`src/rtl/hazard_pkg.sv`:
```
// Shared state encoding and parameter defaults for the hazard controller.
// The ERROR state exists only when MEM_TIMEOUT_EN is defined.
package hazard_pkg;

    localparam int unsigned WAIT_LIMIT_DEF = 16;
    localparam int unsigned CNT_W_DEF      = 16;

    typedef enum logic [1:0] {
        RUN      = 2'b00,
        MEM_WAIT = 2'b01
`ifdef MEM_TIMEOUT_EN
        ,
        ERROR    = 2'b10
`endif
    } state_t;

endpackage

```
`src/rtl/load_use_detect.sv`:
```
// Load-use hazard detect: a load in EX writes a register that ID is about to read.
module load_use_detect (
    input  logic       mem_rd,
    input  logic [4:0] ex_rt,
    input  logic [4:0] id_rs,
    input  logic [4:0] id_rt,
    output logic       load_use
);

    // $0 is hardwired zero, so a load targeting it never creates a dependency.
    assign load_use = mem_rd & (ex_rt != 5'd0) & ((ex_rt == id_rs) | (ex_rt == id_rt));

endmodule

```
`src/rtl/hazard_ctrl.sv`:
```
// Pipeline hazard controller: memory-wait freeze, branch/jump flush, load-use bubble.
// Optional MEM_TIMEOUT_EN adds a sticky ERROR state and the mem_timeout port.
module hazard_ctrl
    import hazard_pkg::*;
#(
    parameter int unsigned WAIT_LIMIT = WAIT_LIMIT_DEF,
    parameter int unsigned CNT_W      = CNT_W_DEF
) (
    input  logic             clk,
    input  logic             reset,
    input  logic             ID_EX_MemRd,
    input  logic [4:0]       ID_EX_Rt,
    input  logic [4:0]       IF_ID_Rs,
    input  logic [4:0]       IF_ID_Rt,
    input  logic             EX_MEM_MemRd,
    input  logic             EX_MEM_MemWr,
    input  logic             mem_ready,
    input  logic             branch_taken,
    input  logic             jump,
    output logic             PC_write,
    output logic             IF_ID_write,
    output logic             IF_ID_flush,
    output logic             ID_EX_write,
    output logic             ID_EX_flush,
    output logic             EX_MEM_hold,
    output logic [CNT_W-1:0] stall_cnt
`ifdef MEM_TIMEOUT_EN
    ,
    output logic             mem_timeout
`endif
);

    localparam int unsigned WAIT_W = (WAIT_LIMIT > 1) ? $clog2(WAIT_LIMIT) : 1;

    state_t              state;
    logic [WAIT_W-1:0]   wait_cnt;
    logic                mem_acc;
    logic                load_use;
    logic                freeze;
    logic                in_error;

    load_use_detect u_load_use (
        .mem_rd   (ID_EX_MemRd),
        .ex_rt    (ID_EX_Rt),
        .id_rs    (IF_ID_Rs),
        .id_rt    (IF_ID_Rt),
        .load_use (load_use)
    );

    assign mem_acc = EX_MEM_MemRd | EX_MEM_MemWr;
    assign freeze  = mem_acc & ~mem_ready & ((state == RUN) | (state == MEM_WAIT));

`ifdef MEM_TIMEOUT_EN
    logic timeout_hit;
    assign in_error    = (state == ERROR);
    assign timeout_hit = (state == MEM_WAIT) & mem_acc & ~mem_ready
                       & (wait_cnt == WAIT_W'(WAIT_LIMIT - 1));
`else
    assign in_error = 1'b0;
`endif

    always_comb begin
        PC_write    = 1'b1;
        IF_ID_write = 1'b1;
        IF_ID_flush = 1'b0;
        ID_EX_write = 1'b1;
        ID_EX_flush = 1'b0;
        EX_MEM_hold = 1'b0;
        if (in_error || freeze) begin
            PC_write    = 1'b0;
            IF_ID_write = 1'b0;
            ID_EX_write = 1'b0;
            EX_MEM_hold = 1'b1;
        end else if (branch_taken) begin
            IF_ID_flush = 1'b1;
            ID_EX_flush = 1'b1;
        end else if (load_use) begin
            PC_write    = 1'b0;
            IF_ID_write = 1'b0;
            ID_EX_flush = 1'b1;
        end else if (jump) begin
            IF_ID_flush = 1'b1;
        end
    end

    always_ff @(posedge clk or negedge reset) begin
        if (!reset) begin
            state    <= RUN;
            wait_cnt <= '0;
        end else begin
            case (state)
                RUN: begin
                    if (freeze) begin
                        state    <= MEM_WAIT;
                        wait_cnt <= '0;
                    end
                end
                MEM_WAIT: begin
                    // A dropped access request is tolerated by returning to RUN.
                    if (!mem_acc || mem_ready) begin
                        state <= RUN;
                    end
`ifdef MEM_TIMEOUT_EN
                    else if (timeout_hit) begin
                        state <= ERROR;
                    end
`endif
                    if (wait_cnt != '1) begin
                        wait_cnt <= wait_cnt + 1'b1;
                    end
                end
`ifdef MEM_TIMEOUT_EN
                ERROR: state <= ERROR;
`endif
                default: state <= RUN;
            endcase
        end
    end

    always_ff @(posedge clk or negedge reset) begin
        if (!reset) begin
            stall_cnt <= '0;
        end else if (!PC_write && (stall_cnt != '1)) begin
            stall_cnt <= stall_cnt + 1'b1;
        end
    end

`ifdef MEM_TIMEOUT_EN
    always_ff @(posedge clk or negedge reset) begin
        if (!reset) begin
            mem_timeout <= 1'b0;
        end else if (timeout_hit) begin
            mem_timeout <= 1'b1;
        end
    end
`endif

endmodule

```
`config.mk`:
```
export PLATFORM = asap7
export DESIGN_NAME = hazard_ctrl
export DESIGN_NICKNAME = d
export VERILOG_FILES = /design/src/rtl/hazard_pkg.sv /design/src/rtl/load_use_detect.sv /design/src/rtl/hazard_ctrl.sv
export SDC_FILE = /design/constraint.sdc
export NUM_CORES = 1
export LEC_CHECK = 0
export ABC_CLOCK_PERIOD_IN_PS = 260
export BUFFER_PORTS_ARGS = -buffer_cell BUFx2_ASAP7_75t_R
export CAP_MARGIN = 40
export CORE_ASPECT_RATIO = 0.75
export CORE_MARGIN = 2.5
export CORE_UTILIZATION = 35
export CORNER = BC
export DETAILED_ROUTE_END_ITERATION = 8
export GPL_TIMING_DRIVEN = 0
export PLACE_DENSITY = 0.67
export SKIP_LAST_GASP = 1
export SLEW_MARGIN = 20
export SYNTH_ARGS = -nofsm -noshare
export SYNTH_HDL_FRONTEND = slang
export SYNTH_SLANG_ARGS = --single-unit
```
`constraint.sdc`:
```
# times in ps, capacitances in fF
create_clock -name clk -period 260 [get_ports clk]
set_input_delay 26 -clock clk [delete_from_list [all_inputs] [get_ports clk]]
set_output_delay 26 -clock clk [all_outputs]
set_load 2 [all_outputs]
```
`asap7_excerpts/config.mk`:
```
# Excerpt of asap7/config.mk
# The design's config.mk overrides what is set with ?=.
export DONT_USE_CELLS          = *x1p*_ASAP7* *xp*_ASAP7*
export DONT_USE_CELLS          += SDF* ICG*
export MIN_ROUTING_LAYER       ?= M2
export MIN_CLK_ROUTING_LAYER   ?= M4
export MAX_ROUTING_LAYER       ?= M7
```
`asap7_excerpts/tech.lef`:
```
# Excerpt of asap7/lef/asap7_tech_1x_201209.lef
LAYER M2
  TYPE ROUTING ;
  DIRECTION HORIZONTAL ;
  WIDTH 0.018 ;
  PITCH 0.045 0.036 ;
END M2
LAYER M3
  TYPE ROUTING ;
  DIRECTION VERTICAL ;
  PITCH 0.036 ;
  WIDTH 0.018 ;
END M3
LAYER M4
  TYPE ROUTING ;
  DIRECTION HORIZONTAL ;
  PITCH 0.048 ;
  WIDTH 0.024 ;
END M4
LAYER M5
  TYPE ROUTING ;
  DIRECTION VERTICAL ;
  PITCH 0.048 ;
  WIDTH 0.024 ;
END M5
LAYER M6
  TYPE ROUTING ;
  DIRECTION HORIZONTAL ;
  PITCH 0.064 ;
  WIDTH 0.032 ;
END M6
LAYER M7
  TYPE ROUTING ;
  DIRECTION VERTICAL ;
  PITCH 0.064 ;
  WIDTH 0.032 ;
  TYPE ROUTING ;
  DIRECTION VERTICAL ;
END M7
# Excerpt of asap7/lef/asap7sc7p5t_28_R_1x_220121a.lef
SITE asap7sc7p5t
  CLASS CORE ;
  SIZE 0.054 BY 0.270 ;
END asap7sc7p5t
```
`asap7_excerpts/setRC.tcl`:
```
# Excerpt of asap7/setRC.tcl
# kohm/um and fF/um, for estimates until the routed wires are extracted.
set_layer_rc -layer M2 -resistance 4.62311E-02 -capacitance 1.84542E-01
set_layer_rc -layer M3 -resistance 3.63251E-02 -capacitance 1.53955E-01
set_layer_rc -layer M4 -resistance 2.03083E-02 -capacitance 1.89434E-01
set_layer_rc -layer M5 -resistance 1.93005E-02 -capacitance 1.71593E-01
set_layer_rc -layer M6 -resistance 1.18619E-02 -capacitance 1.76146E-01
set_layer_rc -layer M7 -resistance 1.25311E-02 -capacitance 1.47030E-01
set_wire_rc -signal -resistance 3.23151E-02 -capacitance 1.73323E-01
set_wire_rc -clock -resistance 5.13971E-02 -capacitance 1.44549E-01
```
`asap7_excerpts/cells.lib`:
```
/* An excerpt, not the whole library; the values are those that the flow read. Cells: for some kinds
   of gate, the type with the most instances after synthesis of the first run. Some cells of the
   worst setup path after synthesis of the first run are included. Some of that path's arcs have
   their delay table, with only the index points near the path's slews and loads. Of an arc's
   conditions, only those that set its delay on the path are kept. The other tables are samples, cut
   to their first index points. All files have the units and conditions of the first. Everything
   else is left out. */
/* asap7/lib/NLDM/asap7sc7p5t_AO_RVT_FF_nldm_211120.lib.gz */
library (asap7sc7p5t_AO_RVT_FF_nldm_211120) {
  delay_model : table_lookup;
  capacitive_load_unit (1,ff);
  leakage_power_unit : "1pW";
  time_unit : "1ps";
  voltage_unit : "1V";
  input_threshold_pct_fall : 50;
  input_threshold_pct_rise : 50;
  nom_temperature : 0;
  nom_voltage : 0.77;
  output_threshold_pct_fall : 50;
  output_threshold_pct_rise : 50;
  slew_lower_threshold_pct_fall : 10;
  slew_lower_threshold_pct_rise : 10;
  slew_upper_threshold_pct_fall : 90;
  slew_upper_threshold_pct_rise : 90;
  operating_conditions (PVT_0P77V_0C) {
    process : 1;
    temperature : 0;
    voltage : 0.77;
  }
  lu_table_template (delay_template_7x7_x1) {
    variable_1 : input_net_transition;
    variable_2 : total_output_net_capacitance;
  }
  cell (AOI21x1_ASAP7_75t_R) {
    area : 0.11664;
    pin (Y) {
      direction : output;
      function : "(!A1 * !B) + (!A2 * !B)";
      timing () {
        related_pin : "B";
        timing_sense : negative_unate;
        timing_type : combinational;
        when : "(A1 * !A2)";
        cell_rise (delay_template_7x7_x1) {
          index_1 ("5, 10");
          index_2 ("2.88, 5.76");
          values ( \
            "13.229, 20.5693", \
            "14.6989, 22.0752" \
          );
        }
      }
    }
    pin (A1) {
      direction : input;
      capacitance : 1.23979;
    }
    pin (A2) {
      direction : input;
      capacitance : 1.08977;
    }
    pin (B) {
      direction : input;
      capacitance : 1.24162;
    }
  }
}
/* asap7/lib/NLDM/asap7sc7p5t_INVBUF_RVT_FF_nldm_220122.lib.gz */
library (asap7sc7p5t_INVBUF_RVT_FF_nldm_211120) {
  lu_table_template (delay_template_7x7_x1) {
    variable_1 : input_net_transition;
    variable_2 : total_output_net_capacitance;
  }
  cell (BUFx6f_ASAP7_75t_R) {
    area : 0.1458;
    pin (Y) {
      direction : output;
      function : "A";
      timing () {
        related_pin : "A";
        timing_sense : positive_unate;
        timing_type : combinational;
        cell_rise (delay_template_7x7_x1) {
          index_1 ("10, 20, 40, 80");
          index_2 ("5.76, 11.52, 23.04");
          values ( \
            "14.4453, 17.3573, 22.7503", \
            "17.0001, 19.9247, 25.3504", \
            "20.5212, 23.5191, 28.9429", \
            "25.1298, 28.2278, 33.6601" \
          );
        }
      }
    }
    pin (A) {
      direction : input;
      capacitance : 1.33316;
    }
  }
  cell (INVx1_ASAP7_75t_R) {
    area : 0.04374;
    leakage_power () {
      value : 32.6162;
    }
    pin (Y) {
      direction : output;
      function : "!A";
    }
    pin (A) {
      direction : input;
      capacitance : 0.683716;
    }
  }
}
/* asap7/lib/NLDM/asap7sc7p5t_OA_RVT_FF_nldm_211120.lib.gz */
library (asap7sc7p5t_OA_RVT_FF_nldm_211120) {
  lu_table_template (delay_template_7x7_x1) {
    variable_1 : input_net_transition;
    variable_2 : total_output_net_capacitance;
  }
  cell (OA21x2_ASAP7_75t_R) {
    area : 0.10206;
    pin (Y) {
      direction : output;
      function : "(A1 * B) + (A2 * B)";
      timing () {
        related_pin : "A2";
        timing_sense : positive_unate;
        timing_type : combinational;
        cell_fall (delay_template_7x7_x1) {
          index_1 ("10, 20");
          index_2 ("1.44, 2.88");
          values ( \
            "18.2879, 20.7219", \
            "21.2878, 23.7336" \
          );
        }
      }
    }
    pin (A1) {
      direction : input;
      capacitance : 0.618357;
    }
    pin (A2) {
      direction : input;
      capacitance : 0.64849;
    }
    pin (B) {
      direction : input;
      capacitance : 0.636321;
    }
  }
}
/* asap7/lib/NLDM/asap7sc7p5t_SIMPLE_RVT_FF_nldm_211120.lib.gz */
library (asap7sc7p5t_SIMPLE_RVT_FF_nldm_250407) {
  lu_table_template (delay_template_7x7) {
    variable_1 : input_net_transition;
    variable_2 : total_output_net_capacitance;
  }
  power_lut_template (power_template_7x7) {
    variable_1 : input_transition_time;
    variable_2 : total_output_net_capacitance;
  }
  cell (OR3x4_ASAP7_75t_R) {
    area : 0.13122;
    pin (Y) {
      direction : output;
      function : "(A) + (B) + (C)";
      timing () {
        related_pin : "C";
        timing_sense : positive_unate;
        timing_type : combinational;
        cell_rise (delay_template_7x7) {
          index_1 ("10, 20");
          index_2 ("2.88, 5.76");
          values ( \
            "17.5928, 20.0984", \
            "20.703, 23.1804" \
          );
        }
      }
    }
    pin (A) {
      direction : input;
      capacitance : 0.654447;
    }
    pin (B) {
      direction : input;
      capacitance : 0.61331;
    }
    pin (C) {
      direction : input;
      capacitance : 0.642274;
    }
  }
  cell (OR5x1_ASAP7_75t_R) {
    area : 0.11664;
    pin (Y) {
      direction : output;
      function : "(A) + (B) + (C) + (D) + (E)";
      timing () {
        related_pin : "D";
        timing_sense : positive_unate;
        timing_type : combinational;
        cell_fall (delay_template_7x7) {
          index_1 ("20, 40");
          index_2 ("2.88, 5.76");
          values ( \
            "41.9195, 50.4247", \
            "44.7668, 53.2798" \
          );
        }
      }
    }
    pin (A) {
      direction : input;
      capacitance : 0.56734;
    }
    pin (B) {
      direction : input;
      capacitance : 0.522478;
    }
    pin (C) {
      direction : input;
      capacitance : 0.520474;
    }
    pin (D) {
      direction : input;
      capacitance : 0.52088;
    }
    pin (E) {
      direction : input;
      capacitance : 0.561649;
    }
  }
  cell (XNOR2x2_ASAP7_75t_R) {
    area : 0.16038;
    cell_leakage_power : 154.365;
    leakage_power () {
      value : 154.365;
    }
    pin (Y) {
      direction : output;
      function : "(A * B) + (!A * !B)";
      timing () {
        related_pin : "B";
        timing_sense : non_unate;
        timing_type : combinational;
        cell_rise (delay_template_7x7) {
          index_1 ("5, 10");
          index_2 ("1.44, 2.88");
          values ( \
            "20.2804, 22.5535", \
            "21.748, 24.0141" \
          );
        }
      }
      internal_power () {
        related_pin : "B";
        rise_power (power_template_7x7) {
          index_1 ("5, 10, 20");
          index_2 ("1.44, 2.88, 5.76");
          values ( \
            "1.28126, 1.30148, 1.31864", \
            "1.26902, 1.28803, 1.30624", \
            "1.2616, 1.28099, 1.29937" \
          );
        }
      }
    }
    pin (A) {
      direction : input;
      capacitance : 1.08224;
    }
    pin (B) {
      direction : input;
      capacitance : 1.01434;
    }
  }
}
/* asap7/lib/NLDM/asap7sc7p5t_SEQ_RVT_FF_nldm_220123.lib */
library (asap7sc7p5t_SEQ_RVT_FF_nldm_220123) {
  lu_table_template (delay_template_7x7) {
    variable_1 : input_net_transition;
    variable_2 : total_output_net_capacitance;
  }
  power_lut_template (passive_power_template_7x1) {
    variable_1 : input_transition_time;
  }
  cell (DFFASRHQNx1_ASAP7_75t_R) {
    area : 0.37908;
    leakage_power () {
      value : 190.671;
    }
    pin (QN) {
      direction : output;
      function : "IQN";
      timing () {
        related_pin : "CLK";
        timing_sense : non_unate;
        timing_type : rising_edge;
        cell_fall (delay_template_7x7) {
          index_1 ("5, 10");
          index_2 ("2.88, 5.76");
          values ( \
            "46.7566, 56.3899", \
            "48.2945, 57.9249" \
          );
        }
      }
    }
    pin (CLK) {
      direction : input;
      capacitance : 0.503152;
      internal_power () {
        when : "(!D * !RESETN * !SETN * !QN)";
        rise_power (passive_power_template_7x1) {
          index_1 ("5, 10");
          values ( \
            "0.3345, 0.32966" \
          );
        }
      }
    }
    pin (D) {
      direction : input;
      capacitance : 0.623429;
    }
    pin (RESETN) {
      direction : input;
      capacitance : 0.802909;
    }
    pin (SETN) {
      direction : input;
      capacitance : 1.16446;
    }
    ff (IQN,IQNN) {
      clear : "!SETN";
      clocked_on : "CLK";
      next_state : "!D";
      preset : "!RESETN";
    }
  }
}
```
=== Use of the excerpt's cells after synthesis of the first run ===
{| class="wikitable"
|+ Cells by type
! cell !! count !! total area (µm²)
|-
| INVx1 || 19 || 0.831
|-
| DFFASRHQNx1 || 16 || 6.065
|-
| XNOR2x2 || 10 || 1.604
|-
| OA21x2 || 8 || 0.816
|-
| OR5x1 || 7 || 0.816
|-
| OR3x4 || 3 || 0.394
|-
| AOI21x1 || 2 || 0.233
|-
| BUFx6f || 1 || 0.146
|-
| other types (13) || 34 || 4.039
|-
| total || 100 || 14.944
|}

=== Worst setup path after synthesis of the first run, arc by arc ===
OpenSTA, ideal clock, no wires.

* Path kind: reg-to-reg
* Clock arrival at the launching flip-flop: 0.0 ps

{| class="wikitable"
|+ Arc by arc
! cell !! pins !! edges !! slew at the input (ps) !! fanout !! output load (fF) !! arc delay (ps)
|-
| DFFASRHQNx1 || CLK->QN || rise->fall || 0.0 || 6 || 4.36 || 50.2
|-
| OR5x1 || D->Y || fall->fall || 33.9 || 5 || 3.64 || 46.1
|-
| OR5x1 || E->Y || fall->fall || 26.4 || 2 || 1.30 || 37.1
|-
| OA21x2 || A2->Y || fall->fall || 14.9 || 1 || 1.24 || 19.4
|-
| AOI21x1 || B->Y || fall->rise || 7.7 || 5 || 3.69 || 16.1
|-
| BUFx6f || A->Y || rise->rise || 26.5 || 10 || 8.24 || 19.4
|-
| OR3x4 || C->Y || rise->rise || 12.1 || 1 || 1.01 || 16.6
|-
| XNOR2x2 || B->Y || rise->rise || 6.1 || 1 || 0.62 || 19.3
|}

* Data arrival time: 224.3 ps
* Data required time: 245.3 ps
* Path slack: 21.0 ps

==> results.ini, run 1 <==
[outcome]
run_status=finished clean

[setup_path]
worst_setup_path_start_kind=register
r2r-end=stall_cnt[12]
cp.arrival_ps=268
rr_worst_depth=7
worstSetupPathType=register to register
rrSetupSlack_ps=11
r2r-start=stall_cnt[2]
cp_max_fo=10
worst_ep_required_time_ps=279
setup.worst_path.end_class=register

[floorplanning]
die_h_um=10.66
start_util_pct=36.87
die_w_um=12.55
rows=20
die_area_um2=133.7
core-area_um2=40.53
io_pins=45

[cells_and_area]
postLayoutCellArea_um2=20.62
layout-drive-gt1-share_pct=55.69
fin_cells=207
nFillCells=227
multi_input_area_um2=7.713
finalCoreUtilization_pct=50.86
max_flop_register=stall_cnt
top_regs=stall_cnt (16)
final-seq-area_um2=6.065
largest_register_ffs=16
nets=192
diodes=0
syn_to_final_growth_pct=37.96

[timing]
slew_headroom_pct=83.82
grt_setup_unrepaired=false
drv_slew=0
layout_min_cycle_time_ps=248.8
timing.final.crit_share_pct=95.70
hold_viol=0
max_clock_freq_mhz=4019
tightest_slew_ps=51.77
tns_ps=0
finalSetupViolations=0
worst_clock_skew_ps=2.000

[logic_synthesis]
synth_commonest_cells=INVx1, DFFASRHQNx1, XNOR2x2, XOR2x2, OA21x2
synthCells=100
ys_types=21
synth_top_area_share_pct=40.59
yosys.area.top_type=DFFASRHQNx1
yosys.cell_count.top_type=INVx1
avgSynthCellArea_um2=0.1494
postSynth.asyncResetShare_pct=100.0
ys.flop_type=DFFASRHQNx1
yosysSeqAreaShare_pct=40.59
synth_area_um2=14.94
yosys_warnings=1
yosys_register_bits=16
synthTopCellsByArea=DFFASRHQNx1, XNOR2x2, XOR2x2, INVx1, OA21x2

[worst_hold_path]
worst_hold_path_type=input port to async pin

[clock_network]
cts_buffers=3
clock_sinks=16
clk_latency_ps=32
cts_root_buf=BUFx2
clock_path_buffers=2
clk_pin_slew_ps=19
cts.htree.levels=1
cts_tree=built

[global_route]
globalRouteOverflowTotal=0
grt_pass1_wl_um=588
gr-usage-all-layers_pct=3.412
grt_pass1_vias=1155
grt_max_degree=17

[routing]
ant_nets=0
avgViaCountPerCell=5.662
drt_iter0_drc=11
wire_per_inst_um=1.841
wl_um=381
vias=1172
first_pass_iters=2
drc=0

[placed_design]
placed_cells=199
place_congestion=0.4902
numPortBuffers=44
dp_hpwl_um=325.9
placed_area_um2=19.97

[job]
drv_cap=0

[power]
powerDensity_mw_per_mm2=16840
max-vdd-ir-drop_mv=5.070
p_leak_uw=0.01139

-- critical path, cell delays in order, from the launching register on --
cell and delay [ps]:
DFFASRHQNx1 51, OR5x1 47, OR5x1 39, OA21x2 20, AOI21x1 19, BUFx6f 21, OR3x4 18, XNOR2x2 20
-- routing by layer --
layer  routed length (um)  share of wire (%)  track usage [%]
M3                    161                 42            5.963
M6                      0                  0                0
M5                     49                 13            2.638
M2                    128                 34            6.049
M7                      0                  0                0
M4                     41                 11            2.404
-- layout make-up --
class,count,area share (%)
Clock buffer,3,1.061
Inverter,19,4.031
Multi-Input combinational cell,61,37.41
Tie cell,16,3.395
Tap cell,40,5.658
Sequential cell,16,29.42
Buffer,3,1.414
Timing Repair Buffer,49,17.61
-- layout by cell type (no fill, tap or decap), drive strengths merged, types with 4 or more instances in the layout --
| master | instances |
|---|---|
| BUF | 55 |
| OR5 | 7 |
| OR4 | 9 |
| DFFASRHQN | 16 |
| OR3 | 4 |
| XNOR2 | 11 |
| TIEHI | 16 |
| INV | 19 |
| OA21 | 8 |
| XOR2 | 10 |
-- cells by family after synthesis --
logic type	count (synthesis)	synth area share, %
AO/OA/AOI/OAI	11	7.805
XOR/XNOR	21	22.63
buffers and inverters	22	7.512
flip-flops	16	40.59
other	1	0.2927
AND/OR/NAND/NOR	29	21.17
-- timing repair --
action | in CTS | in global routing
hold endpoints to repair | 16 | 0
hold buffers | 1 | 0
setup endpoints to repair | 0 | 5
resized for setup | 0 | 0
setup buffers | 0 | 4
-- how the worst max path moves through the flow --
stage | startpoint | endpoint | cells after the start
floorplan | stall_cnt[1] | stall_cnt[12] | 7
global placement | stall_cnt[1] | stall_cnt[12] | 7
detailed placement | stall_cnt[1] | stall_cnt[12] | 7
CTS | stall_cnt[1] | stall_cnt[12] | 7
global route | stall_cnt[2] | stall_cnt[12] | 7
finish | stall_cnt[2] | stall_cnt[12] | 7
-- power by group --
group | internal [uW] | switching (uW) | total, uW
logic | 95.8 | 76.8 | 173
clock network | 15.7 | 27.7 | 43.4
registers | 108 | 23.2 | 131
-- through the flow --
| stage | hold slack, ps | power (uW) | setup slack [ps] |
|---|---|---|---|
| floorplan | 9.097 | 236.5 | 21.01 |
| global placement | 32.25 | 286.2 | 7.382 |
| detailed placement | 32.67 | 289.4 | 5.135 |
| CTS | 9.510 | 332.1 | 1.570 |
| global route | 8.362 | 361.4 | 6.118 |
| finish | 8.681 | 347.2 | 11.18 |
No activity file was read; power rests on OpenSTA's default activity.
==> run 2, diff against run 1 <==
SYNTH_HIERARCHICAL = 1   (was default)
SYNTH_MINIMUM_KEEP_SIZE = 0   (was default)
==> results.ini, run 2 <==
[cells_and_area]
multi_input_area_um2=7.727
nFillCells=231
syn_to_final_growth_pct=36.89
top_regs=stall_cnt (16)
max_flop_register=stall_cnt
final-seq-area_um2=6.065
nets=190
mostFrequentLayoutCells=BUFx2, INVx1, DFFASRHQNx1, TIEHIx1, XNOR2x2
layout-drive-gt1-share_pct=46.99
final_common_cell=BUFx2
diodes=0
largest_register_ffs=16
fin_cells=206

[timing]
finalSetupViolations=0
drv_slew=0
slew_headroom_pct=83.89
layout_min_cycle_time_ps=208.9
hold_viol=0
worst_clock_skew_ps=2.818
finalWorstSetupSlack_ps=51.15
max_clock_freq_mhz=4788
tns_ps=0
timing.final.crit_share_pct=80.33
tightest_slew_ps=51.55
holdWs_ps=8.475
grt_setup_unrepaired=false

[floorplanning]
die_h_um=10.65
core-area_um2=40.24
die_w_um=12.53
io_pins=45
die_area_um2=133.5
start_util_pct=37.03
rows=20

[clock_network]
cts_buffers=3
clk_latency_ps=32
clk_pin_slew_ps=21
cts.htree.levels=1
cts_tree=built
cts_root_buf=BUFx2
post-cts-setup-buffers=0
clock_path_buffers=2
clock_sinks=16

[logic_synthesis]
postSynth.asyncResetShare_pct=100.0
avgSynthCellArea_um2=0.1461
synthCells=102
yosys_warnings=33
yosys.cell_count.top_type=INVx1
ys.flop_type=DFFASRHQNx1
synth_area_um2=14.90
synth_commonest_cells=INVx1, DFFASRHQNx1, XNOR2x2
ys_types=27
yosys.area.top_type=DFFASRHQNx1
yosysSeqAreaShare_pct=40.70
synth_top_area_share_pct=40.70
synthTopCellsByArea=DFFASRHQNx1, XNOR2x2, XNOR2x1, INVx1, OR4x1
yosys_register_bits=16

[routing]
avgViaCountPerCell=5.534
vias=1140
highest_layer=M5
wl_um=368
ant_nets=0
first_pass_iters=2
drc=0
drt-m2-wl_um=114
route.m3.wl_um=166
drt_iter0_drc=25
wire_per_inst_um=1.786
dr_wl_m4_um=37

[global_route]
grt_pass1_wl_um=573
grt_pass1_vias=1154
gr-usage-all-layers_pct=3.424
grt_max_degree=17
globalRouteOverflowTotal=0

[setup_path]
setup.worst_path.end_class=register
worst_setup_path_start_kind=input port
worst_ep_required_time_ps=279
cp.arrival_ps=228
rr_worst_depth=5
cp_max_fo=10
worstSetupPathType=input port to register

[placed_design]
dp_hpwl_um=320.8
place_congestion=0.5246
numPortBuffers=44
placed_cells=201
dp_slack_ps=17.03

[job]
drv_cap=0

[power]
p_leak_uw=0.01132
switching_share_pct=36.56
pwr-share-seq_pct=40.6
comb_power_share_pct=44.1
p_sw_uw=147.8
p_int_uw=256.4
max-vdd-ir-drop_mv=3.746
powerDensity_mw_per_mm2=19820
pwr-share-clk_pct=15.3

[outcome]
run_status=finished clean

[worst_hold_path]
worst_hold_path_type=input port to async pin

==> run 2: cell type report <==
type	count	share of cell area (%)
flip-flops and latches	16	29.74
clock buffers	4	1.930
repair buffers	45	16.08
tie cells	16	3.431
inverters	22	4.861
well taps	40	5.718
multi-input cells	62	37.88
plain buffers	1	0.3574
==> run 2: worst paths after layout <==
kind / startpoint / endpoint / slack (ps)
worst max-delay path: ID_EX_Rt[1] / stall_cnt[11] / 51
max in group asynchronous: reset / stall_cnt[7] / 239
worst min register to register: stall_cnt[15] / stall_cnt[15] / 41
min in group clk: stall_cnt[15] / stall_cnt[15] / 41
worst max register to register: stall_cnt[8] / stall_cnt[1] / 57
worst min-delay path: reset / stall_cnt[11] / 8
==> run 2: power by group through the flow <==
stage          Combinational, uW  Sequential (uW)  Clock, uW
2_1_floorplan                124              163          0
3_3_place_gp                 180              166          0
3_5_place_dp                 181              167          0
4_1_cts                      182              164       63.4
5_1_grt                      190              167       65.0
6_report                     178              164       61.7
==> run 2: layer usage <==
metal / vias up / GRT usage (%)
M1: 434 / -
M2: 586 / 6.287
M3: 80 / 6.471
M4: 40 / 1.673
M5: 0 / 2.483
M6: 0 / 0
M7: - / 0
==> run 2: logic make-up (layout without fill, tap and decap cells) <==
family          after synthesis  after routing  synth area share (%)
xor+xnor                     19             19                 21.14
other cells                   1             16                0.2935
simple gates                 32             32                 22.31
buf+inv                      23             72                 7.143
compound gates               11             11                 8.415
flops                        16             16                 40.70
==> run 2: repair_timing <==
action	4_1_cts	5_1_grt
endpoints found under the hold margin	16	0
hold buffers	1	0
resized for setup	0	0
==> run 2: metrics by stage <==
stage / total power, uW / util (%) / area, um2
2_1_floorplan: 286.8 / - / 15.56
3_3_place_gp: 345.9 / 49.53 / 19.93
3_5_place_dp: 348.4 / 49.53 / 19.93
4_1_cts: 410.1 / 50.69 / 20.40
5_1_grt: 421.9 / 50.69 / 20.40
6_report: 404.2 / 50.69 / 20.40
==> run 2: worst max-delay path, cell delays in order <==
cell and delay (ps):
BUFx2 15, XNOR2x2 21, AND5x1 27, OA211x2 22, AO22x2 22, INVx3 12, OR5x1 36, OR4x1 32
AOI22x1 12
==> run 3, diff against run 2 <==
ABC_AREA = 1   (was default)
ABC_CLOCK_PERIOD_IN_PS = 185   (was 260)
clock period = 185 ps   (was 260 ps; I/O delays follow)
==> results.ini, run 3 <==
[outcome]
run_status=finished clean

[cells_and_area]
mostFrequentLayoutCells=BUFx2, NOR2x1, NAND2x1
final_common_cell=BUFx2
diodes=0
nFillCells=334
largest_register_ffs=16
top_regs=stall_cnt (16)
max_flop_register=stall_cnt
layout-drive-gt1-share_pct=43.35
nets=258
syn_to_final_growth_pct=37.44

[global_route]
grt_pass1_wl_um=692
globalRouteOverflowTotal=0
gr-usage-all-layers_pct=3.485
grt_max_degree=17
grt_pass1_vias=1415

[floorplanning]
die_area_um2=155.8
core-area_um2=52.98
die_h_um=11.45
start_util_pct=36.68
io_pins=45
die_w_um=13.60
rows=23

[clock_network]
cts_buffers=3
clock_path_buffers=2
clk_latency_ps=32
cts_tree=built
clock_sinks=16
clk_pin_slew_ps=21
cts.htree.levels=1
cts_root_buf=BUFx2

[worst_hold_path]
worst_hold_path_type=input port to async pin

[job]
drv_cap=0

[routing]
first_pass_iters=3
highest_layer=M5
route.m3.wl_um=181
ant_nets=0
dr_wl_m4_um=49
drc=0
drt-m2-wl_um=158
wire_per_inst_um=1.584
drt_iter0_drc=18
wl_um=442
vias=1448
avgViaCountPerCell=5.190

[power]
p_leak_uw=0.01502
powerDensity_mw_per_mm2=24660
max-vdd-ir-drop_mv=6.907
finalPower_uw=658.8

[setup_path]
worstSetupPathType=register to register
worst_setup_path_start_kind=register
cp_max_fo=4
setup.worst_path.end_class=register
cp.arrival_ps=203
worst_ep_required_time_ps=206

[logic_synthesis]
synth_top_area_share_pct=31.21
synthCells=151
synthTopCellsByArea=DFFASRHQNx1, NOR2x1, NAND2x1, XOR2x2, XOR2x1
yosysSeqAreaShare_pct=31.21
avgSynthCellArea_um2=0.1287
synth_area_um2=19.44
synth_commonest_cells=NOR2x1, NAND2x1, INVx1
yosys_register_bits=16
ys.flop_type=DFFASRHQNx1
postSynth.asyncResetShare_pct=100.0
yosys.cell_count.top_type=NOR2x1
yosys_warnings=33
ys_types=23
yosys.area.top_type=DFFASRHQNx1

[timing]
slew_headroom_pct=82.73
hold_viol=0
grt_setup_unrepaired=true
tns_ps=0
max_clock_freq_mhz=5479
drv_slew=0
worst_clock_skew_ps=2.232
layout_min_cycle_time_ps=182.5
timing.final.crit_share_pct=98.65
tightest_slew_ps=55.26
finalSetupViolations=0

[placed_design]
place_congestion=0.5194
dp_hpwl_um=383.6
numPortBuffers=44

[run 3: area by class of cell]
class                           count  area [um2]  share of cell area, %
Timing Repair Buffer               64       5.001                  18.72
Buffer                              1     0.07290                 0.2729
Sequential cell                    16       6.065                  22.71
Inverter                           24       1.225                  4.585
Multi-Input combinational cell    109       12.09                  45.25
Tie cell                           16      0.6998                  2.620
Clock buffer                        3      0.2187                 0.8188
Tap cell                           46       1.341                  5.022
[run 3: worst paths after layout]
check / slack [ps] / start / endpoint / depth (start not counted)
worst min-delay path: 11 / reset / stall_cnt[4] / 3
worst max register to register: 2 / stall_cnt[8] / stall_cnt[3] / 6
worst min register to register: 43 / stall_cnt[2] / stall_cnt[2] / 1
worst max-delay path: 2 / stall_cnt[8] / stall_cnt[3] / 6
min in group clk: 42 / mem_ready / stall_cnt[1] / 7
max in group asynchronous: 159 / reset / stall_cnt[10] / 3
[run 3: worst max-delay path, cell delays in order (launching register included)]
cell	delay, ps
DFFASRHQNx1	52
NOR2x1	15
NAND2x1	17
NOR2x1	20
NAND2x1	21
AND2x2	21
XOR2x2	24
[run 3: through the flow]
stage / area (um2) / hold WS (ps) / util [%] / instances / worst slack [ps]
finish: 26.71 / 11.23 / 50.41 / 279 / 2.492
global route: 26.71 / 10.75 / 50.41 / 279 / -3.903
CTS: 25.22 / 1.462 / 47.61 / 262 / -3.075
detailed placement: 24.64 / 25.74 / 46.51 / 256 / -26.29
global placement: 24.64 / 25.46 / 46.51 / 256 / -25.60
floorplan: 20.09 / 1.597 / - / 166 / 1.155
[run 3: logic make-up after synthesis]
logic type | count (synthesis) | synth area share, %
other cells | 1 | 0.2251
flops | 16 | 31.21
compound gates | 17 | 9.677
buf+inv | 25 | 6.677
xor+xnor | 21 | 17.70
simple gates | 71 | 34.51
[run 3: per-layer routing]
| layer | GRT usage [%] | up-vias |
|---|---|---|
| M1 | - | 591 |
| M2 | 6.886 | 742 |
| M3 | 5.749 | 77 |
| M4 | 2.449 | 38 |
| M5 | 2.280 | 0 |
| M6 | 0 | 0 |
| M7 | 0 | - |
[run 3: power by group]
part           switching [uW]  internal, uW
combinational             194           187
clock                    40.8          22.2
sequential               46.0           169
total                     281           378
[run 3: repair_timing]
action	CTS	global route
hold buffers	1	1
setup buffers	2	16
gates resized for setup	1	1
endpoints found under the hold margin	16	4
endpoints found under the setup margin	9	14
pin swaps	2	12
